Note: the PDK is modified. The flow below ran on IHP SG13G2 with a modified .lib file, in which the cells' delays, pin capacitances and power were randomly rescaled. The results are therefore not those of the original IHP SG13G2. The other PDK files (.lef, .gds, wire RC) are unchanged.

--- config.mk ---
export PLATFORM = ihp-sg13g2
export DESIGN_NAME = alu_cmd_sequencer
export DESIGN_NICKNAME = d
export VERILOG_FILES = /design/src/rtl/alu_pkg.sv /design/src/rtl/cmd_fifo.sv /design/src/rtl/alu_cmd_sequencer.sv
export SDC_FILE = /design/constraint.sdc
export NUM_CORES = 1
export LEC_CHECK = 0
export BUFFER_PORTS_ARGS = -buffer_cell sg13g2_buf_2
export CAP_MARGIN = 20
export CORE_ASPECT_RATIO = 1.1
export CORE_UTILIZATION = 40
export DETAILED_ROUTE_END_ITERATION = 6
export LIB_FILES = /design/modified/sg13g2_stdcell_typ_1p20V_25C.lib
export PLACE_DENSITY = 0.59
export SYNTH_ARGS = -nofsm -noshare
export SYNTH_HDL_FRONTEND = slang
export SYNTH_SLANG_ARGS = --single-unit
--- constraint.sdc ---
create_clock -name clk -period 2.8 [get_ports clk]
set_clock_uncertainty 0.15 [all_clocks]
set_input_delay 0.56 -clock clk [delete_from_list [all_inputs] [get_ports clk]]
set_output_delay 0.56 -clock clk [all_outputs]
set_load 0.01 [all_outputs]
--- src/rtl/alu_pkg.sv ---
// Shared definitions for the ALU command sequencer: select codes, FSM states
// and the packed command entry carried through the command FIFO.
package alu_pkg;

  typedef enum logic [3:0] {
    OP_ADD   = 4'd0,
    OP_SUB   = 4'd1,
    OP_MUL   = 4'd2,
    OP_DIV   = 4'd3,
    OP_AND   = 4'd4,
    OP_OR    = 4'd5,
    OP_XOR   = 4'd6,
    OP_NOT   = 4'd7,
    OP_PASSA = 4'd8,
    OP_PASSB = 4'd9,
    OP_SLL   = 4'd10,
    OP_SRL   = 4'd11,
    OP_SRA   = 4'd12,
    OP_INC   = 4'd13,
    OP_DEC   = 4'd14,
    OP_HAM   = 4'd15
  } alu_op_e;

  typedef enum logic [1:0] {
    ST_IDLE  = 2'd0,
    ST_DRIVE = 2'd1,
    ST_HOLD  = 2'd2
  } seq_state_e;

  localparam int CMD_W = 24;

  typedef struct packed {
    logic [3:0] tag;
    logic [3:0] op;
    logic [7:0] a;
    logic [7:0] b;
  } cmd_t;

endpackage

--- src/rtl/cmd_fifo.sv ---
// Synchronous FIFO with extra-bit wrapping pointers; the head entry is always
// visible on o_rdata so a pop and its data use happen in the same cycle.
module cmd_fifo #(
  parameter int DEPTH = 4,
  parameter int W     = 24
) (
  input  logic         clk,
  input  logic         rst_n,
  input  logic         i_push,
  input  logic [W-1:0] i_wdata,
  input  logic         i_pop,
  output logic [W-1:0] o_rdata,
  output logic         o_full,
  output logic         o_empty
);
  localparam int AW = $clog2(DEPTH);

  logic [AW:0]  r_wr_ptr;
  logic [AW:0]  r_rd_ptr;
  logic [W-1:0] r_mem [DEPTH];
  logic [AW:0]  w_count;
  logic         w_push;
  logic         w_pop;

  // Pointer difference wraps naturally, giving 0..DEPTH occupancy.
  assign w_count = r_wr_ptr - r_rd_ptr;
  assign o_full  = (w_count == (AW + 1)'(DEPTH));
  assign o_empty = (w_count == '0);
  assign o_rdata = r_mem[r_rd_ptr[AW-1:0]];
  assign w_push  = i_push && !o_full;
  assign w_pop   = i_pop && !o_empty;

  always_ff @(posedge clk or negedge rst_n) begin
    if (!rst_n) begin
      r_wr_ptr <= '0;
      r_rd_ptr <= '0;
    end else begin
      if (w_push) r_wr_ptr <= r_wr_ptr + 1'b1;
      if (w_pop)  r_rd_ptr <= r_rd_ptr + 1'b1;
    end
  end

  always_ff @(posedge clk) begin
    if (w_push) r_mem[r_wr_ptr[AW-1:0]] <= i_wdata;
  end

endmodule

--- src/rtl/alu_cmd_sequencer.sv ---
// Buffers ALU commands, holds the ALU inputs for SETTLE cycles, captures the
// result and returns it with its tag over a valid/ready response channel.
module alu_cmd_sequencer
  import alu_pkg::*;
#(
  parameter int DEPTH  = 4,
  parameter int SETTLE = 2
) (
  input  logic       clk,
  input  logic       rst_n,
  input  logic       cmd_valid,
  output logic       cmd_ready,
  input  logic [7:0] cmd_a,
  input  logic [7:0] cmd_b,
  input  logic [3:0] cmd_op,
  input  logic [3:0] cmd_tag,
  output logic       rsp_valid,
  input  logic       rsp_ready,
  output logic [7:0] rsp_data,
  output logic [3:0] rsp_tag,
  output logic       rsp_zero,
  output logic [7:0] alu_a,
  output logic [7:0] alu_b,
  output logic [3:0] alu_sel,
  input  logic [7:0] alu_res,
  output logic       busy,
  output logic [1:0] o_dbg_state
);
  // Both channels: a transfer happens on a rising edge where valid && ready;
  // valid, once raised, is held with stable payload until that edge.
  localparam int CW = (SETTLE > 1) ? $clog2(SETTLE) : 1;
  localparam logic [CW-1:0] CNT_INIT = CW'(SETTLE - 1);

  seq_state_e       r_state;
  logic [CW-1:0]    r_cnt;
  logic [3:0]       r_pend_tag;
  logic             w_full;
  logic             w_empty;
  logic             w_push;
  logic             w_pop;
  logic [CMD_W-1:0] w_head_raw;
  cmd_t             w_head;

  assign w_head      = cmd_t'(w_head_raw);
  assign cmd_ready   = !w_full;
  assign w_push      = cmd_valid && cmd_ready;
  assign w_pop       = !w_empty && ((r_state == ST_IDLE) || (r_state == ST_HOLD && rsp_ready));
  assign busy        = (r_state != ST_IDLE) || !w_empty;
  assign o_dbg_state = r_state;

  cmd_fifo #(.DEPTH(DEPTH), .W(CMD_W)) u_fifo (
    .clk     (clk),
    .rst_n   (rst_n),
    .i_push  (w_push),
    .i_wdata ({cmd_tag, cmd_op, cmd_a, cmd_b}),
    .i_pop   (w_pop),
    .o_rdata (w_head_raw),
    .o_full  (w_full),
    .o_empty (w_empty)
  );

  always_ff @(posedge clk or negedge rst_n) begin
    if (!rst_n) begin
      r_state    <= ST_IDLE;
      r_cnt      <= '0;
      r_pend_tag <= '0;
      alu_a      <= '0;
      alu_b      <= '0;
      alu_sel    <= '0;
      rsp_valid  <= 1'b0;
      rsp_data   <= '0;
      rsp_tag    <= '0;
      rsp_zero   <= 1'b0;
    end else begin
      // A pop only happens from IDLE or on the HOLD handshake; ALU inputs
      // otherwise keep their last values between commands.
      if (w_pop) begin
        alu_a      <= w_head.a;
        alu_b      <= w_head.b;
        alu_sel    <= w_head.op;
        r_pend_tag <= w_head.tag;
        r_cnt      <= CNT_INIT;
      end
      case (r_state)
        ST_IDLE: begin
          if (!w_empty) r_state <= ST_DRIVE;
        end
        ST_DRIVE: begin
          if (r_cnt == '0) begin
            rsp_data  <= alu_res;
            rsp_zero  <= (alu_res == 8'h00);
            rsp_tag   <= r_pend_tag;
            rsp_valid <= 1'b1;
            r_state   <= ST_HOLD;
          end else begin
            r_cnt <= r_cnt - 1'b1;
          end
        end
        ST_HOLD: begin
          if (rsp_ready) begin
            rsp_valid <= 1'b0;
            r_state   <= w_empty ? ST_IDLE : ST_DRIVE;
          end
        end
        default: r_state <= ST_IDLE;
      endcase
    end
  end

endmodule

--- ihp-sg13g2_excerpts/config.mk ---
# Excerpt of ihp-sg13g2/config.mk
# The design's config.mk overrides what is set with ?=.
export DONT_USE_CELLS += \
sg13g2_lgcp_1 \
sg13g2_sighold \
sg13g2_slgcp_1 \
sg13g2_dfrbp_2
export CORE_MARGIN ?= 17.5
export PLACE_DENSITY ?= 0.65
export MIN_ROUTING_LAYER    ?= Metal2
export MAX_ROUTING_LAYER    ?= Metal5
--- ihp-sg13g2_excerpts/tech.lef ---
# Excerpt of ihp-sg13g2/lef/sg13g2_tech.lef
LAYER Metal1
  TYPE ROUTING ;
  DIRECTION HORIZONTAL ;
  PITCH 0.42 ;
  WIDTH 0.16 ;
END Metal1
LAYER Metal2
  TYPE ROUTING ;
  DIRECTION VERTICAL ;
  PITCH 0.48 ;
  WIDTH 0.20 ;
END Metal2
LAYER Metal3
  TYPE ROUTING ;
  DIRECTION HORIZONTAL ;
  PITCH 0.42 ;
  WIDTH 0.20 ;
END Metal3
LAYER Metal4
  TYPE ROUTING ;
  DIRECTION VERTICAL ;
  PITCH 0.48 ;
  WIDTH 0.20 ;
END Metal4
LAYER Metal5
  TYPE ROUTING ;
  DIRECTION HORIZONTAL ;
  PITCH 0.42 ;
  WIDTH 0.20 ;
END Metal5
# Excerpt of ihp-sg13g2/lef/sg13g2_stdcell.lef
SITE CoreSite
  CLASS CORE ;
  SIZE 0.48 BY 3.78 ;
END CoreSite
--- ihp-sg13g2_excerpts/setRC.tcl ---
# Excerpt of ihp-sg13g2/setRC.tcl
# kohm/um and pF/um, for estimates until the routed wires are extracted.
set_layer_rc -layer Metal2 -resistance 2.53519E-03 -capacitance 1.69121E-04
set_layer_rc -layer Metal3 -resistance 1.54329E-03 -capacitance 1.82832E-04
set_layer_rc -layer Metal4 -resistance 6.31424E-04 -capacitance 1.66454E-04
set_layer_rc -layer Metal5 -resistance 6.84051E-04 -capacitance 8.57431E-05
set_wire_rc -signal -resistance 2.07259E-03 -capacitance 1.73072E-04
set_wire_rc -clock -resistance 2.48603E-03 -capacitance 1.44812E-04
--- ihp-sg13g2_excerpts/modified/cells.lib ---
/* Modified .lib (not the original IHP SG13G2 values) */
/* An excerpt, not the whole library; the values are the modified ones that the flow read. It holds,
   for a selection of cell families, the type with the most instances after synthesis of run 1. Some
   cells of the worst setup path after synthesis of run 1 are included. Delay tables are given for
   some arcs of that path, cut to the rows and columns near its slews and loads. Where several
   tables fit an arc's edges, the slowest sets its delay; tables that set no delay on this path are
   left out. The other tables are samples, cut to their first index points. Everything else is left
   out. */
/* /design/modified/sg13g2_stdcell_typ_1p20V_25C.lib (modified) */
library (sg13g2_stdcell_typ_1p20V_25C) {
  delay_model : table_lookup;
  capacitive_load_unit (1,pf);
  leakage_power_unit : "1pW";
  time_unit : "1ns";
  voltage_unit : "1V";
  input_threshold_pct_fall : 50;
  input_threshold_pct_rise : 50;
  nom_voltage : 1.2;
  output_threshold_pct_fall : 50;
  output_threshold_pct_rise : 50;
  slew_lower_threshold_pct_fall : 20;
  slew_lower_threshold_pct_rise : 20;
  slew_upper_threshold_pct_fall : 80;
  slew_upper_threshold_pct_rise : 80;
  power_lut_template (POWER_7x7ds1) {
    variable_1 : input_transition_time;
    variable_2 : total_output_net_capacitance;
  }
  lu_table_template (TIMING_DELAY_7x7ds1) {
    variable_1 : input_net_transition;
    variable_2 : total_output_net_capacitance;
  }
  power_lut_template (passive_POWER_7x1ds1) {
    variable_1 : input_transition_time;
  }
  cell (sg13g2_a21oi_1) {
    area : 9.072;
    cell_leakage_power : 179.729;
    pin (Y) {
      direction : "output";
      function : "!((A1*A2)+B1)";
      timing () {
        related_pin : "A2";
        timing_sense : negative_unate;
        timing_type : combinational;
        cell_rise (TIMING_DELAY_7x7ds1) {
          index_1 ("0.0186, 0.0966");
          index_2 ("0.001, 0.0234");
          values ( \
            "0.049451, 0.167806", \
            "0.0748121, 0.197673" \
          );
        }
      }
    }
    pin (A1) {
      direction : "input";
      capacitance : 0.00379754;
    }
    pin (A2) {
      direction : "input";
      capacitance : 0.00384236;
    }
    pin (B1) {
      direction : "input";
      capacitance : 0.00362665;
    }
  }
  cell (sg13g2_and4_1) {
    area : 14.5152;
    cell_leakage_power : 293.184;
    pin (X) {
      direction : "output";
      function : "(A*B*C*D)";
      timing () {
        related_pin : "A";
        timing_sense : positive_unate;
        timing_type : combinational;
        cell_rise (TIMING_DELAY_7x7ds1) {
          index_1 ("0.0186, 0.0966, 0.174");
          index_2 ("0.001, 0.0234");
          values ( \
            "0.0978534, 0.169119", \
            "0.12372, 0.195575", \
            "0.144845, 0.21749" \
          );
        }
      }
    }
    pin (A) {
      direction : "input";
      capacitance : 0.00296221;
    }
    pin (B) {
      direction : "input";
      capacitance : 0.00311974;
    }
    pin (C) {
      direction : "input";
      capacitance : 0.00311399;
    }
    pin (D) {
      direction : "input";
      capacitance : 0.00312394;
    }
  }
  cell (sg13g2_buf_8) {
    area : 23.5872;
    cell_leakage_power : 678.836;
    pin (X) {
      direction : "output";
      function : "A";
      timing () {
        related_pin : "A";
        timing_sense : positive_unate;
        timing_type : combinational;
        cell_fall (TIMING_DELAY_7x7ds1) {
          index_1 ("0.0186, 0.0966");
          index_2 ("0.001, 0.1872");
          values ( \
            "0.0624104, 0.127298", \
            "0.099196, 0.165281" \
          );
        }
      }
      internal_power () {
        related_pin : "A";
        rise_power (POWER_7x7ds1) {
          index_1 ("0.0186, 0.0966");
          index_2 ("0.001, 0.1872, 0.312");
          values ( \
            "0.0394894, 0.0440058, 0.0442342", \
            "0.0387115, 0.0418367, 0.0429173" \
          );
        }
      }
    }
    pin (A) {
      direction : "input";
      capacitance : 0.0093367;
    }
  }
  cell (sg13g2_dfrbpq_1) {
    area : 48.9888;
    cell_leakage_power : 857.667;
    pin (Q) {
      direction : "output";
      function : "IQ";
      timing () {
        related_pin : "CLK";
        timing_sense : non_unate;
        timing_type : rising_edge;
        cell_rise (TIMING_DELAY_7x7ds1) {
          index_1 ("0.0186, 0.0966, 0.174");
          index_2 ("0.001, 0.0234");
          values ( \
            "0.165691, 0.234849", \
            "0.205516, 0.275284", \
            "0.232725, 0.302365" \
          );
        }
      }
    }
    pin (CLK) {
      direction : "input";
      capacitance : 0.00321283;
      internal_power () {
        rise_power (passive_POWER_7x1ds1) {
          index_1 ("0.0186, 0.0966, 0.174");
          values ( \
            "0.0145818, 0.0140719, 0.0141067" \
          );
        }
      }
    }
    pin (D) {
      direction : "input";
      capacitance : 0.00164676;
    }
    pin (RESET_B) {
      direction : "input";
      capacitance : 0.00590053;
    }
    ff (IQ,IQN) {
      clear : "RESET_B'";
      clocked_on : "CLK";
      next_state : "D";
    }
  }
  cell (sg13g2_inv_1) {
    area : 5.4432;
    cell_leakage_power : 64.8933;
    pin (Y) {
      direction : "output";
      function : "!(A)";
      timing () {
        related_pin : "A";
        timing_sense : negative_unate;
        timing_type : combinational;
        cell_fall (TIMING_DELAY_7x7ds1) {
          index_1 ("0.0186, 0.0966");
          index_2 ("0.001, 0.0234");
          values ( \
            "0.0230652, 0.0836919", \
            "0.0460337, 0.136706" \
          );
        }
      }
    }
    pin (A) {
      direction : "input";
      capacitance : 0.00364166;
    }
  }
  cell (sg13g2_mux2_1) {
    area : 18.144;
    cell_leakage_power : 315.314;
    pin (X) {
      direction : "output";
      function : "(!S*A0)+(S*A1)";
      timing () {
        related_pin : "S";
        timing_sense : negative_unate;
        timing_type : combinational;
        when : "(A0 * !A1)";
        cell_rise (TIMING_DELAY_7x7ds1) {
          index_1 ("0.0186, 0.0966, 0.174");
          index_2 ("0.001, 0.0234, 0.039");
          values ( \
            "0.135208, 0.216221, 0.26733", \
            "0.17417, 0.255305, 0.30643", \
            "0.1984, 0.279505, 0.330538" \
          );
        }
      }
      internal_power () {
        related_pin : "S";
        rise_power (POWER_7x7ds1) {
          index_1 ("0.0186, 0.0966, 0.174");
          index_2 ("0.001, 0.0234");
          values ( \
            "0.0084414, 0.00879535", \
            "0.00835645, 0.00869246", \
            "0.00832743, 0.0085976" \
          );
        }
      }
    }
    pin (A0) {
      direction : "input";
      capacitance : 0.00269713;
    }
    pin (A1) {
      direction : "input";
      capacitance : 0.00279807;
    }
    pin (S) {
      direction : "input";
      capacitance : 0.0048988;
    }
  }
  cell (sg13g2_nand2_1) {
    area : 7.2576;
    pin (Y) {
      direction : "output";
      function : "!(A*B)";
      timing () {
        related_pin : "B";
        timing_sense : negative_unate;
        timing_type : combinational;
        cell_fall (TIMING_DELAY_7x7ds1) {
          index_1 ("0.0966, 0.174");
          index_2 ("0.001, 0.0234");
          values ( \
            "0.0549188, 0.151855", \
            "0.0680535, 0.18065" \
          );
        }
      }
    }
    pin (A) {
      direction : "input";
      capacitance : 0.00354969;
    }
    pin (B) {
      direction : "input";
      capacitance : 0.00366309;
    }
  }
  cell (sg13g2_nand4_1) {
    area : 10.8864;
    cell_leakage_power : 115.38;
    pin (Y) {
      direction : "output";
      function : "!(A*B*C*D)";
    }
    pin (A) {
      direction : "input";
      capacitance : 0.00353137;
    }
    pin (B) {
      direction : "input";
      capacitance : 0.00370272;
    }
    pin (C) {
      direction : "input";
      capacitance : 0.00372576;
    }
    pin (D) {
      direction : "input";
      capacitance : 0.00368919;
    }
  }
  cell (sg13g2_nor4_1) {
    area : 10.8864;
    cell_leakage_power : 159.619;
    pin (Y) {
      direction : "output";
      function : "!(A+B+C+D)";
      timing () {
        related_pin : "A";
        timing_sense : negative_unate;
        timing_type : combinational;
        cell_rise (TIMING_DELAY_7x7ds1) {
          index_1 ("0.0186, 0.0966");
          index_2 ("0.001, 0.0234, 0.039");
          values ( \
            "0.0845851, 0.279299, 0.413158", \
            "0.103048, 0.298331, 0.432529" \
          );
        }
      }
    }
    pin (A) {
      direction : "input";
      capacitance : 0.00262834;
    }
    pin (B) {
      direction : "input";
      capacitance : 0.00264264;
    }
    pin (C) {
      direction : "input";
      capacitance : 0.00261565;
    }
    pin (D) {
      direction : "input";
      capacitance : 0.00249268;
    }
  }
  cell (sg13g2_o21ai_1) {
    area : 9.072;
    cell_leakage_power : 219.087;
    pin (Y) {
      direction : "output";
      function : "!((A1+A2)*B1)";
      timing () {
        related_pin : "A1";
        timing_sense : negative_unate;
        timing_type : combinational;
        cell_rise (TIMING_DELAY_7x7ds1) {
          index_1 ("0.0186, 0.0966");
          index_2 ("0.001, 0.0234, 0.039");
          values ( \
            "0.043447, 0.145358, 0.21514", \
            "0.0619764, 0.166421, 0.236387" \
          );
        }
      }
    }
    pin (A1) {
      direction : "input";
      capacitance : 0.00404586;
    }
    pin (A2) {
      direction : "input";
      capacitance : 0.00400872;
    }
    pin (B1) {
      direction : "input";
      capacitance : 0.00385156;
    }
  }
  cell (sg13g2_or3_1) {
    area : 12.7008;
    cell_leakage_power : 213.365;
    pin (X) {
      direction : "output";
      function : "(A+B+C)";
      timing () {
        related_pin : "A";
        timing_sense : positive_unate;
        timing_type : combinational;
        cell_rise (TIMING_DELAY_7x7ds1) {
          index_1 ("0.0186, 0.0966");
          index_2 ("0.001, 0.0234, 0.039");
          values ( \
            "0.0613286, 0.125587, 0.167112", \
            "0.10017, 0.164803, 0.20629" \
          );
        }
      }
    }
    pin (A) {
      direction : "input";
      capacitance : 0.0022051;
    }
    pin (B) {
      direction : "input";
      capacitance : 0.00214849;
    }
    pin (C) {
      direction : "input";
      capacitance : 0.00204262;
    }
  }
  cell (sg13g2_tiehi) {
    area : 7.2576;
    cell_leakage_power : 53.4208;
    pin (L_HI) {
      direction : "output";
      function : "1";
    }
  }
  cell (sg13g2_xnor2_1) {
    area : 14.5152;
    cell_leakage_power : 292.15;
    pin (Y) {
      direction : "output";
      function : "!(A^B)";
      timing () {
        related_pin : "A";
        timing_sense : non_unate;
        timing_type : combinational;
        cell_rise (TIMING_DELAY_7x7ds1) {
          index_1 ("0.0186, 0.0966, 0.174");
          index_2 ("0.001, 0.0234");
          values ( \
            "0.0522203, 0.178958", \
            "0.0786603, 0.20984", \
            "0.0950853, 0.236512" \
          );
        }
      }
    }
    pin (A) {
      direction : "input";
      capacitance : 0.00489096;
    }
    pin (B) {
      direction : "input";
      capacitance : 0.00442683;
    }
  }
}
(results with the modified .lib)
Word-level counts from Yosys, hierarchy flattened
Memories as Yosys holds them, arrays and structs flattened. A register that Yosys moved wholly into a read port is not among the register bits.
Index checks and enable logic that the tools add are counted.
Storage, ports and cells
  logic and storage cells: 51
  RAM bits: 96
  memories kept: 1
  output and inout bits: 38
  register bits after elaboration: 23
Memory list
  u_fifo.r_mem: words 4, width 24, read ports 1, clocked after memory_dff 1, write ports 1, RTL line cmd_fifo.sv:20  | logic [W-1:0] r_mem [DEPTH];
Cells by class
  add/subtract/negate cells: 4
  bitwise logic cells: 1
  reduce and logical (&&, ||, !) cells: 18
  equality and inequality tests: 6
  multiplexer cells: 13
Operators with widths (number)
  $logic_not A8 Y1: 1
  $mux W1: 8
  $add A3 B1 Y3 const B: 2
  $mux W2: 3
  $ne A2 B2 Y1 const B: 3
  $pmux W2 S3: 1
  $reduce_and A3 Y1: 2
  $logic_and A1 B1 Y1: 5
  $reduce_bool A2 Y1: 2
  $eq A3 B3 Y1 const B: 1
  $logic_not A1 Y1: 3
  $logic_not A3 Y1: 1
  $sub A3 B3 Y3: 1
  $eq A2 B1 Y1 const B: 1
  $eq A2 B2 Y1 const B: 1
  $logic_not A2 Y1: 1
  $logic_or A1 B1 Y1: 2
  $pmux W1 S2: 1
  $reduce_and A2 Y1: 1
  $not A1 Y1: 1
  $sub A1 B1 Y1 const B: 1

Depth between registers and ports, before layout
Gate-level depths: netlist of run 1.
  depth in word-level cells: 7
  depth in mapped cells: 8
  depth with buffers taken out: 4

Modules after synthesis
From an unflattened synthesis of run 1, not the netlist that was laid out.
Second synthesis, totals
  cells, all modules: 377
  area, all modules: 11198.5 um^2
Modules (own cells, without submodules)
  cmd_fifo: instances 1, seq. area each 4996.9 um^2, cells an instance 271, area an instance 8175.7 um^2
  alu_cmd_sequencer: instances 1, seq. area each 2008.5 um^2, cells an instance 106, area an instance 3022.8 um^2

Least setup slack after synthesis of run 1
No wires, ideal clock.
  kind: input -> register
  from: input port rsp_ready
  to: register alu_a[0] (read register of u_fifo.r_mem)
  path buffers: 2
  cell stages on the path: 6
  slack: 1.390 ns
  arrival time: 1.133 ns
  library setup time: 0.127 ns
  cell sequence: inv_1 a21oi_1 nand2_1 buf_8 buf_8 mux2_1
On the way
  cells in the longest elaborated chain, start to end: 3
RTL lines
  start, declared: RTL line alu_cmd_sequencer.sv:18  | input logic rsp_ready,
  $logic_and A1 B1 Y1: RTL line alu_cmd_sequencer.sv:47  | assign w_pop = !w_empty && ((r_state == ST_IDLE) || (r_state == ST_HOLD && rsp_ready));
  $logic_or A1 B1 Y1: RTL line alu_cmd_sequencer.sv:47
  $logic_and A1 B1 Y1: RTL line alu_cmd_sequencer.sv:47
  end, declared: RTL line alu_cmd_sequencer.sv:22  | output logic [7:0] alu_a,
No other way between the ends.
A chain may end at the register's enable or synchronous reset.

Final worst setup path of run 1
  from: register u_fifo.r_wr_ptr[0]
  to: output port busy
On the way
  cells in the longest elaborated chain, start to end: 4
RTL lines
  start, declared: RTL line cmd_fifo.sv:18  | logic [AW:0] r_wr_ptr;
  start signal, assigned: RTL line cmd_fifo.sv:38  | if (w_push) r_wr_ptr <= r_wr_ptr + 1'b1;
  $sub A3 B3 Y3: RTL line cmd_fifo.sv:26  | assign w_count = r_wr_ptr - r_rd_ptr;
  $logic_not A3 Y1: RTL line cmd_fifo.sv:28  | assign o_empty = (w_count == '0);
  $logic_not A1 Y1: RTL line alu_cmd_sequencer.sv:48  | assign busy = (r_state != ST_IDLE) || !w_empty;
  $logic_or A1 B1 Y1: RTL line alu_cmd_sequencer.sv:48
  end, declared: RTL line alu_cmd_sequencer.sv:26  | output logic busy,
No other way between the ends.

Cells and area after synthesis of run 1, for the excerpt's cell types
Instances and area
  dfrbpq_1: number 143, area 7005.4 um^2
  mux2_1: number 132, area 2395.0 um^2
  buf_8: number 14, area 330.2 um^2
  xnor2_1: number 8, area 116.1 um^2
  inv_1: number 5, area 27.2 um^2
  nand4_1: number 4, area 43.5 um^2
  nand2_1: number 4, area 29.0 um^2
  a21oi_1: number 3, area 27.2 um^2
  o21ai_1: number 3, area 27.2 um^2
  nor4_1: number 2, area 21.8 um^2
  and4_1: number 1, area 14.5 um^2
  or3_1: number 1, area 12.7 um^2
  tiehi: number 1, area 7.3 um^2
  types not in the excerpt (11): number 45, area 1135.8 um^2
  all cells: number 366, area 11193.0 um^2

Slew, load and delay along the worst setup path after synthesis of run 1
No wires, ideal clock.
Launch
  kind: input -> register
  arrival at the input port: 0.5600 ns
Arcs
  inv_1: timing arc A->Y, edge in and out rise->fall, slew at the input 0.0000 ns, fanout 2, load capacitance 0.0076 pF, arc delay 0.0333 ns
  a21oi_1: timing arc A2->Y, edge in and out fall->rise, slew at the input 0.0300 ns, fanout 3, load capacitance 0.0115 pF, arc delay 0.1088 ns
  nand2_1: timing arc B->Y, edge in and out rise->fall, slew at the input 0.1162 ns, fanout 1, load capacitance 0.0092 pF, arc delay 0.0951 ns
  buf_8: timing arc A->X, edge in and out fall->fall, slew at the input 0.0671 ns, fanout 9, load capacitance 0.0523 pF, arc delay 0.1034 ns
  buf_8: timing arc A->X, edge in and out fall->fall, slew at the input 0.0360 ns, fanout 10, load capacitance 0.0485 pF, arc delay 0.0872 ns
  mux2_1: timing arc S->X, edge in and out fall->rise, slew at the input 0.0337 ns, fanout 1, load capacitance 0.0016 pF, arc delay 0.1450 ns
At the end point
  arrival time: 1.1328 ns
  data required time: 2.5227 ns
  slack: 1.3899 ns

(results with the modified .lib)
==> impl_metrics.csv, run 1 <==
group,metric,value,unit
status,outcome,"complete, but fails checks",
status,failing_checks,"max-fanout violations",
floorplan,die_h,210,µm
floorplan,design.die.area,40900,µm²
clocking,cts-resized-gates,0,
floorplan,tap_cells,0,
synthesis,synth-main-ff-cell,"sg13g2_dfrbpq_1",
critical_path,worstRegToRegCells,5,
timing,unrepaired_setup_endpoints_after_global_routing,"no",
critical_path,cp_bufs_invs,1,
layout,number_of_fill_cells_in_the_layout,1479,
floorplan,floorplan.initialDensity,0.405,
detailed_routing,detail_route.wl_per_cell,29.9,µm
global_routing,globalRoute.totalOverflow,0,
synthesis,post-synth-top-count-cell,"sg13g2_dfrbpq_1",
power_and_ir_drop,peakVddDrop,0.0134,V
timing,slew_headroom,0.758,
synthesis,synth_largest_type_area_fraction,0.626,
synthesis,yosysWarningCount,1,
power_and_ir_drop,leakage,965,nW
placement,post-dp-hpwl,12900,µm
min_path,hold_depth,1,
clocking,worst_setup_hold_path_clk_slew,0.03,ns
synthesis,synth_seq_cells,143,
synthesis,netlist-cell-type-count,24,
placement,numPlacedInstances,542,
global_routing,grt_first_pass_wirelength,28600,µm
floorplan,design.portCount,74,
global_routing,antenna_found_initial,0,
timing,holdWs,0.149,ns
critical_path,cp.arrival,1.22,ns
floorplan,floorplan.die.width,194,µm
critical_path,reg2reg_to,"u_fifo.r_mem[1][1]$_DFFE_PP_",
synthesis,combinational_family_with_the_most_area_after_synthesis,"multiplexers",
clocking,cts_hold_buffers,0,
floorplan,core_area,27600,µm²
synthesis,share_of_the_synthesized_area_in_compound_gates_ao_oa_aoi_oai,0.00600,
critical_path,cp_cell_sequence,"xnor2_1, nand3_1, or3_1, buf_2",
critical_path,crit_required,2.09,ns
detailed_routing,drt_pass1_iterations,4,
detailed_routing,routed_wirelength,18100,µm
layout,design.final.nets,629,
timing,worst-slew-pin-transition,0.608,ns
critical_path,worstSetupStartpointType,"flop",
detailed_routing,detail_route.drc_violations,0,
min_path,hold_path_end,"u_fifo.r_wr_ptr[2]$_DFFE_PN0P_",
timing,setup_slack,0.866,ns
clocking,cts.sink_count,143,
critical_path,worst_r2r_startpoint,"u_fifo.r_wr_ptr[0]$_DFFE_PN0P_",
placement,global_placement_routability_congestion,0.505,
min_path,hp-start,"u_fifo.r_wr_ptr[2]$_DFFE_PN0P_",
global_routing,grt.total_usage,0.0619,
synthesis,synthTopCellsByArea,"sg13g2_dfrbpq_1 (63%), sg13g2_mux2_1 (21%), sg13g2_mux4_1 (8.2%), sg13g2_buf_8 (3.0%), sg13g2_xnor2_1 (1.0%)",
synthesis,postSynthCellCount,366,
detailed_routing,drt_iter0_drc,106,
detailed_routing,vias_per_cell,5.66,
layout,layout-drive-gt1-share,0.203,
synthesis,synth_xor_xnor_area_share,0.0117,
placement,port-buffer-count,73,
job,drv.max_cap_violation_count,0,
critical_path,timing.reg2reg.setup_slack,0.91,ns
synthesis,synth-seq-area-share,0.626,
global_routing,grt_start_max_net_pins,17,
clocking,htreeDepth,5,
critical_path,critPathTopFamily,"simple AND/OR/NAND/NOR gates",
timing,hold_violation_total_from_the_final_report,0,
floorplan,rows,46,
timing,final-max-slew-violation-count,0,
timing,fin_crit_sh,0.691,
layout,antennaDiodeCount,0,
clocking,clock_latency,0.38,ns
synthesis,post-synth-top-area-cell,"sg13g2_dfrbpq_1",
timing,fin_tns_setup,0,ns
detailed_routing,routed-via-count,3432,
timing,setup_viol_count_final,0,
synthesis,synthSimpleGateAreaFrac,0.0175,
critical_path,crit_end_category,"output port",
synthesis,synth.mux.area_fraction,0.296,
clocking,cts_tree,"built",
global_routing,grt_pass1_vias,3995,
critical_path,timing.critical_path.slowest_cell_delay,0.26,ns
synthesis,postSynthAreaPerCell,30.6,µm²
clocking,cts_buffers,49,
synthesis,netlist_area,11200,µm²
min_path,min_path_type,"flop to flop",
clocking,clock_root_buffer,"sg13g2_buf_8",
layout,post_layout_nonfiller_instances,606,
synthesis,post_synth_most_frequent_cells,"sg13g2_dfrbpq_1 (143), sg13g2_mux2_1 (132), sg13g2_mux4_1 (24)",
timing,min_period,1.93,ns
clocking,ctsLongestPathBuffers,3,
timing,clock.fmax,517,MHz
critical_path,critPathKind,"flop to output port",
timing,drv_fanout,1,
placement,worst_slack_at_placement,0.760,ns
critical_path,worst-path-max-fanout,6,
power_and_ir_drop,totalPowerFinal,10.9,mW
layout,synthToLayoutAreaGrowth,24.4,%
critical_path,cp_max_stage_cell,"sg13g2_dfrbpq_1",
detailed_routing,drt.antenna.violating_nets,0,
clocking,post_cts.repair.setup_buffers,0,
power_and_ir_drop,cellPowerDensity,781,nW/µm²
[how the worst max path moves through the flow]
| stage | start | endpoint | slack, ns | cells after the start |
|---|---|---|---|---|
| floorplan | rsp_ready | alu_a[0]$_DFFE_PN0P_ | 1.39 | 6 |
| global placement | cmd_valid | u_fifo.r_mem[1][18]$_DFFE_PP_ | 0.74 | 4 |
| detailed placement | cmd_valid | u_fifo.r_mem[1][19]$_DFFE_PP_ | 0.76 | 4 |
| CTS | u_fifo.r_wr_ptr[0]$_DFFE_PN0P_ | busy | 0.82 | 4 |
| global route | u_fifo.r_wr_ptr[0]$_DFFE_PN0P_ | u_fifo.r_mem[1][3]$_DFFE_PP_ | 0.74 | 5 |
| finish | u_fifo.r_wr_ptr[0]$_DFFE_PN0P_ | busy | 0.87 | 4 |
[cell type report]
class,instances,area [µm²],share of cell area
clock buffer,49,1500,0.108
clock inverter,15,81.6,0.00586
inverter,5,27.2,0.00195
multi-input combinational,192,3700,0.266
sequential,143,7010,0.503
tie,96,697,0.0500
timing repair buffer,106,904,0.0649
[stage by stage]
stage,instance area [µm²],utilization
after floorplan,11900,-
after global placement,12300,0.447
after detailed placement,12300,0.447
after CTS,13900,0.504
after global routing,13900,0.504
final,13900,0.504
[cells in the final DEF, fill, tap and decap left out]
| master | instances |
|---|---|
| sg13g2_dfrbpq_1 | 143 |
| sg13g2_mux2_1 | 132 |
| sg13g2_tiehi | 96 |
| sg13g2_buf_2 | 74 |
| sg13g2_buf_8 | 33 |
| sg13g2_buf_1 | 32 |
| sg13g2_mux4_1 | 24 |
| sg13g2_inv_1 | 20 |
| sg13g2_buf_16 | 16 |
| sg13g2_xnor2_1 | 8 |
| sg13g2_nand3_1 | 4 |
| sg13g2_nand2_1 | 4 |
| sg13g2_nand4_1 | 4 |
| sg13g2_a21oi_1 | 3 |
| sg13g2_o21ai_1 | 3 |
| sg13g2_nor4_1 | 2 |
| sg13g2_or3_1 | 1 |
| sg13g2_nand3b_1 | 1 |
| sg13g2_nor2b_1 | 1 |
| sg13g2_and4_1 | 1 |
| sg13g2_and2_1 | 1 |
| sg13g2_nor2_1 | 1 |
| sg13g2_a21o_1 | 1 |
| sg13g2_xor2_1 | 1 |
[kinds of logic after synthesis]
kind of cell / count (synthesis)
muxes: 156
other: 1
buffers and inverters: 30
AOI/OAI and AO/OA: 7
xor gates and xnor gates: 9
DFF: 143
and+or+nand+nor: 20
[sequential cells by signal, indices dropped and copies added (netlist names)]
name	cells
u_fifo.r_mem	96
alu_a	8
alu_b	8
rsp_data	8
alu_sel	4
r_pend_tag	4
rsp_tag	4
u_fifo.r_rd_ptr	3
u_fifo.r_wr_ptr	3
o_dbg_state	2
r_cnt	1
rsp_valid	1
rsp_zero	1
[metal layers]
layer,wire [µm],global-route usage,vias to the layer above
Metal1,-,-,1856
Metal4,35,0,0
Metal2,9680,0.150,1565
Metal3,8440,0.103,11
Metal5,0,0,-
[power by group]
group          internal (mW)  switching [mW]  total (mW)
sequential              5.58           0.356        5.94
clock                   1.83           0.801        2.63
combinational           1.44           0.865        2.30
Power figures use the tool's default switching activity.
==> run 2: changes to the inputs <==
==> constraint.sdc (replaced) <==
create_clock -name clk -period 2 [get_ports clk]
set_clock_uncertainty 0.15 [all_clocks]
set_input_delay 0.4 -clock clk [delete_from_list [all_inputs] [get_ports clk]]
set_output_delay 0.4 -clock clk [all_outputs]
set_load 0.01 [all_outputs]
(results with the modified .lib)
==> impl_metrics.csv, run 2 (synthesized netlist as in run 1, its figures left out) <==
group,metric,value,unit
critical_path,cp_cell_sequence,"xnor2_1, nand3_1, or3_1, buf_2",
power_and_ir_drop,power.net_switching,2.84,mW
timing,drv_fanout,1,
critical_path,cp_max_stage_cell,"sg13g2_dfrbpq_1",
layout,layout-drive-gt1-share,0.209,
critical_path,critPathTopFamily,"simple AND/OR/NAND/NOR gates",
critical_path,critPathKind,"flop to output port",
power_and_ir_drop,share_clk_of_total_power,0.241,
power_and_ir_drop,leakage,967,nW
timing,slew_headroom,0.797,
clocking,cts_buffers,49,
timing,holdWs,0.0747,ns
detailed_routing,routed-via-count,3462,
placement,worst_slack_at_placement,0.271,ns
detailed_routing,routed_wirelength,18400,µm
layout,mostFrequentLayoutCell,"sg13g2_dfrbpq_1",
timing,fin_crit_sh,0.907,
layout,antennaDiodeCount,0,
power_and_ir_drop,power.switching_fraction,0.186,
min_path,min_path_type,"input port to flop",
clocking,cts.sink_count,143,
global_routing,grt_start_max_net_pins,17,
clocking,htreeDepth,5,
detailed_routing,highest-signal-layer,"Metal4",
status,failing_checks,"max-fanout violations",
floorplan,tap_cells,0,
clocking,worst_setup_hold_path_clk_slew,0.03,ns
detailed_routing,dr_wl_metal4,106,µm
detailed_routing,routed_length_on_metal2,10100,µm
detailed_routing,detail_route.drc_violations,0,
placement,global_placement_routability_congestion,0.505,
timing,clock.fmax,551,MHz
layout,synthToLayoutAreaGrowth,24.6,%
critical_path,worstSetupStartpointType,"flop",
timing,hold_violation_total_from_the_final_report,0,
timing,unrepaired_setup_endpoints_after_global_routing,"no",
clocking,cts-resized-gates,0,
floorplan,core_area,27600,µm²
critical_path,timing.critical_path.slowest_cell_delay,0.26,ns
clocking,clock_root_buffer,"sg13g2_buf_8",
timing,setup_viol_count_final,0,
layout,post_layout_nonfiller_instances,608,
timing,worst-slew-pin-transition,0.509,ns
floorplan,design.portCount,74,
power_and_ir_drop,power.combinational.fraction,0.213,
clocking,clock_latency,0.38,ns
detailed_routing,dr_wl_metal3,8170,µm
layout,mostFrequentLayoutCells,"sg13g2_dfrbpq_1 (143), sg13g2_mux2_1 (132), sg13g2_tiehi (96)",
detailed_routing,drt_iter0_drc,132,
power_and_ir_drop,share_seq_of_total_power,0.546,
status,outcome,"complete, but fails checks",
critical_path,cp.arrival,1.26,ns
timing,setup_slack,0.187,ns
critical_path,worst-path-max-fanout,6,
power_and_ir_drop,peakVddDrop,0.00917,V
power_and_ir_drop,cellPowerDensity,1090,nW/µm²
floorplan,design.die.area,40900,µm²
timing,final-max-slew-violation-count,0,
power_and_ir_drop,totalPowerFinal,15.2,mW
critical_path,cp_bufs_invs,1,
global_routing,antenna_found_initial,0,
job,drv.max_cap_violation_count,0,
timing,min_period,1.81,ns
critical_path,crit_required,1.45,ns
layout,largest_register_ffs,96,
placement,numPlacedInstances,544,
clocking,post_cts.repair.setup_buffers,0,
floorplan,die_h,210,µm
global_routing,grt_first_pass_wirelength,28700,µm
clocking,cts_hold_buffers,0,
placement,port-buffer-count,73,
detailed_routing,detail_route.wl_per_cell,30.2,µm
clocking,cts_tree,"built",
power_and_ir_drop,p_int,12.4,mW
floorplan,floorplan.initialDensity,0.405,
detailed_routing,drt_pass1_iterations,5,
detailed_routing,vias_per_cell,5.69,
floorplan,floorplan.die.width,194,µm
layout,design.final.nets,631,
floorplan,rows,46,
global_routing,globalRoute.totalOverflow,0,
global_routing,grt.total_usage,0.0623,
placement,post-dp-hpwl,13200,µm
timing,fin_tns_setup,0,ns
critical_path,crit_end_category,"output port",
global_routing,grt_pass1_vias,3918,
clocking,ctsLongestPathBuffers,3,
detailed_routing,drt.antenna.violating_nets,0,
-- run 2: routing by layer --
| metal | global-route usage | up-vias |
|---|---|---|
| Metal2 | 0.155 | 1579 |
| Metal5 | 0 | - |
| Metal4 | 0 | 0 |
| Metal3 | 0.100 | 16 |
| Metal1 | - | 1867 |
-- run 2: tightest hold or removal path, stage by stage --
cell and delay, ns:
sg13g2_buf_2 0.06, sg13g2_nor4_1 0.03, sg13g2_nand3_1 0.05, sg13g2_o21ai_1 0.03
-- run 2: layout make-up --
type	count	area (µm²)
fill	1473	13700
sequential	143	7010
multi-input combinational	192	3700
clock buffer	49	1500
timing repair buffer	108	925
tie	96	697
clock inverter	15	81.6
inverter	5	27.2
-- run 2: final timing paths --
path	startpoint	endpoint	slack (ns)	depth (start not counted)
worst max-delay path	u_fifo.r_wr_ptr[0]$_DFFE_PN0P_	busy	0.19	4
worst min-delay path	alu_res[1]	rsp_zero$_DFFE_PN0P_	0.07	4
worst max register to register	u_fifo.r_wr_ptr[0]$_DFFE_PN0P_	u_fifo.r_mem[0][1]$_DFFE_PP_	0.27	5
worst min register to register	u_fifo.r_wr_ptr[2]$_DFFE_PN0P_	u_fifo.r_wr_ptr[2]$_DFFE_PN0P_	0.14	1
max in group asynchronous	rst_n	rsp_data[3]$_DFFE_PN0P_	1.10	3
min in group asynchronous	rst_n	r_pend_tag[2]$_DFFE_PN0P_	0.11	1
-- run 2: power groups by stage --
| stage | Clock (mW) | Combinational [mW] | Sequential [mW] |
|---|---|---|---|
| 3_5_place_dp | 0 | 3.28 | 8.38 |
| 3_3_place_gp | 0 | 3.25 | 8.35 |
| 5_1_grt | 3.87 | 3.52 | 8.45 |
| 6_report | 3.68 | 3.24 | 8.32 |
| 2_1_floorplan | 0 | 2.70 | 8.25 |
| 4_1_cts | 3.72 | 3.31 | 8.35 |
-- run 2: stage by stage --
stage	cell area, µm²	utilization
3_5_place_dp	12400	0.447
2_1_floorplan	11900	-
4_1_cts	13900	0.505
5_1_grt	13900	0.505
6_report	13900	0.505
3_3_place_gp	12400	0.447
==> run 3: changes to the inputs <==
--- a/config.mk
+++ b/config.mk
@@ -11,7 +11,6 @@
 export CORE_UTILIZATION = 40
 export DETAILED_ROUTE_END_ITERATION = 6
 export LIB_FILES = /design/modified/sg13g2_stdcell_typ_1p20V_25C.lib
-export PLACE_DENSITY = 0.59
 export SYNTH_ARGS = -nofsm -noshare
 export SYNTH_HDL_FRONTEND = slang
 export SYNTH_SLANG_ARGS = --single-unit
==> constraint.sdc (replaced) <==
create_clock -name clk -period 1.8 [get_ports clk]
set_clock_uncertainty 0.15 [all_clocks]
set_input_delay 0.36 -clock clk [delete_from_list [all_inputs] [get_ports clk]]
set_output_delay 0.36 -clock clk [all_outputs]
set_load 0.01 [all_outputs]
(results with the modified .lib)
==> impl_metrics.csv, run 3 (synthesized netlist as in run 1, its figures left out) <==
group,metric,value,unit
clocking,htreeDepth,5,
floorplan,tap_cells,0,
placement,global_placement_routability_congestion,0.524,
floorplan,core_area,27600,µm²
status,outcome,"complete, but fails checks",
placement,numPlacedInstances,546,
clocking,cts.sink_count,143,
detailed_routing,drt_iter0_drc,120,
critical_path,cp.arrival,1.20,ns
layout,synthToLayoutAreaGrowth,25.4,%
timing,fin_crit_sh,0.951,
timing,setup_viol_count_final,0,
clocking,clock_latency,0.38,ns
critical_path,worstSetupStartpointType,"flop",
layout,antennaDiodeCount,0,
floorplan,rows,46,
layout,post-route-cell-area,14000,µm²
layout,mostFrequentLayoutCell,"sg13g2_dfrbpq_1",
timing,min_period,1.71,ns
layout,design.final.nets,640,
floorplan,floorplan.die.width,194,µm
critical_path,cp_max_stage_cell,"sg13g2_dfrbpq_1",
global_routing,grt_start_max_net_pins,17,
status,failing_checks,"max-fanout violations",
global_routing,grt_first_pass_wirelength,28300,µm
detailed_routing,routed-via-count,3503,
timing,clock.fmax,584,MHz
layout,post_layout_nonfiller_instances,617,
timing,drv_fanout,1,
critical_path,cp_bufs_invs,1,
global_routing,grt_pass1_vias,3974,
critical_path,critPathKind,"flop to output port",
critical_path,critPathTopFamily,"simple AND/OR/NAND/NOR gates",
layout,mostFrequentLayoutCells,"sg13g2_dfrbpq_1 (142), sg13g2_mux2_1 (132), sg13g2_tiehi (96)",
clocking,cts_buffers,49,
detailed_routing,detail_route.wl_per_cell,29.2,µm
critical_path,cp_cell_sequence,"xnor2_1, nand3_1, or3_1, buf_2",
power_and_ir_drop,cellPowerDensity,1210,nW/µm²
global_routing,grt.total_usage,0.0609,
power_and_ir_drop,power.combinational.fraction,0.214,
power_and_ir_drop,share_seq_of_total_power,0.546,
layout,seq_area,7010,µm²
clocking,clock_root_buffer,"sg13g2_buf_8",
layout,layout-drive-gt1-share,0.216,
detailed_routing,routed_length_on_metal2,9710,µm
detailed_routing,dr_wl_metal4,46,µm
detailed_routing,drt.antenna.violating_nets,0,
placement,post-dp-hpwl,13300,µm
critical_path,crit_end_category,"output port",
detailed_routing,drt_pass1_iterations,4,
floorplan,design.die.area,40900,µm²
min_path,min_path_type,"input port to flop",
critical_path,timing.critical_path.slowest_cell_delay,0.26,ns
placement,placement.cell_area,12400,µm²
global_routing,antenna_found_initial,0,
clocking,ctsLongestPathBuffers,3,
critical_path,crit_required,1.29,ns
detailed_routing,detail_route.drc_violations,0,
power_and_ir_drop,p_int,13.8,mW
power_and_ir_drop,leakage,966,nW
floorplan,die_h,210,µm
power_and_ir_drop,peakVddDrop,0.0139,V
placement,port-buffer-count,73,
timing,worst-slew-pin-transition,0.406,ns
power_and_ir_drop,power.switching_fraction,0.185,
job,drv.max_cap_violation_count,0,
timing,slew_headroom,0.838,
critical_path,worst-path-max-fanout,6,
timing,hold_violation_total_from_the_final_report,0,
detailed_routing,dr_wl_metal3,8290,µm
timing,final-max-slew-violation-count,0,
layout,number_of_fill_cells_in_the_layout,1452,
clocking,worst_setup_hold_path_clk_slew,0.02,ns
floorplan,design.portCount,74,
power_and_ir_drop,power.net_switching,3.14,mW
detailed_routing,vias_per_cell,5.68,
power_and_ir_drop,share_clk_of_total_power,0.239,
layout,multi_input_area,3700,µm²
floorplan,floorplan.initialDensity,0.405,
clocking,cts_tree,"built",
global_routing,globalRoute.totalOverflow,0,
layout,largest_register_ffs,96,
detailed_routing,routed_wirelength,18000,µm
## run 3: cell types whose count changed in the layout (fill, tap and decap cells not counted), sizes merged
cell / previous run / this run
buf: 157 / 166
## run 3: what timing repair did
item	CTS	global route
setup endpoints to repair	1	23
hold buffers	0	0
pin swaps	1	3
setup buffers	1	6
resized for setup	0	2
## run 3: final cells by class
type | instances | share of cell area
Multi-Input combinational cell | 192 | 0.264
Inverter | 5 | 0.00194
Clock inverter | 15 | 0.00582
Timing Repair Buffer | 117 | 0.0720
Clock buffer | 49 | 0.107
Sequential cell | 143 | 0.499
Tie cell | 96 | 0.0497
## run 3: layer usage
| metal | global-route usage | up-vias | part of all wire |
|---|---|---|---|
| Metal5 | 0 | - | 0 |
| Metal4 | 0 | 0 | 0.0025 |
| Metal3 | 0.101 | 16 | 0.46 |
| Metal2 | 0.148 | 1610 | 0.54 |
| Metal1 | - | 1877 | - |
## run 3: final timing paths
kind | start | slack [ns] | cells past startpoint | endpoint
setup reg to reg | u_fifo.r_wr_ptr[0]$_DFFE_PN0P_ | 0.15 | 6 | u_fifo.r_mem[0][16]$_DFFE_PP_
min in group asynchronous | rst_n | 0.08 | 1 | rsp_data[0]$_DFFE_PN0P_
hold reg to reg | u_fifo.r_wr_ptr[2]$_DFFE_PN0P_ | 0.15 | 1 | u_fifo.r_wr_ptr[2]$_DFFE_PN0P_
setup / recovery | u_fifo.r_wr_ptr[0]$_DFFE_PN0P_ | 0.09 | 4 | busy
max in group asynchronous | rst_n | 1.00 | 2 | alu_sel[3]$_DFFE_PN0P_
hold / removal | alu_res[1] | 0.03 | 4 | rsp_zero$_DFFE_PN0P_
## run 3: power by group through the flow
stage          sequential [mW]  clock, mW  combinational (mW)
2_1_floorplan             9.17          0                3.00
3_3_place_gp              9.29          0                3.56
3_5_place_dp              9.33          0                3.62
4_1_cts                   9.30       4.11                3.64
5_1_grt                   9.41       4.25                3.94
6_report                  9.27       4.06                3.64
## run 3: per-stage QoR
stage	setup TNS [ns]	setup slack (ns)	hold slack (ns)	utilization	total power, mW
finish	0	0.0877	0.0287	0.508	17.0
global route	-0.0114	-0.0114	0.0133	0.508	17.6
CTS	0	0.00899	0.0118	0.506	17.0
detailed placement	0	0.128	0.144	0.448	13.0
global placement	0	0.208	0.134	0.448	12.9
floorplan	0	0.468	0.122	-	12.2
## run 3: worst min-delay path, cell delays in order
cell	delay [ns]
sg13g2_buf_2	0.06
sg13g2_nor4_1	0.03
sg13g2_nand3_1	0.04
sg13g2_o21ai_1	0.03
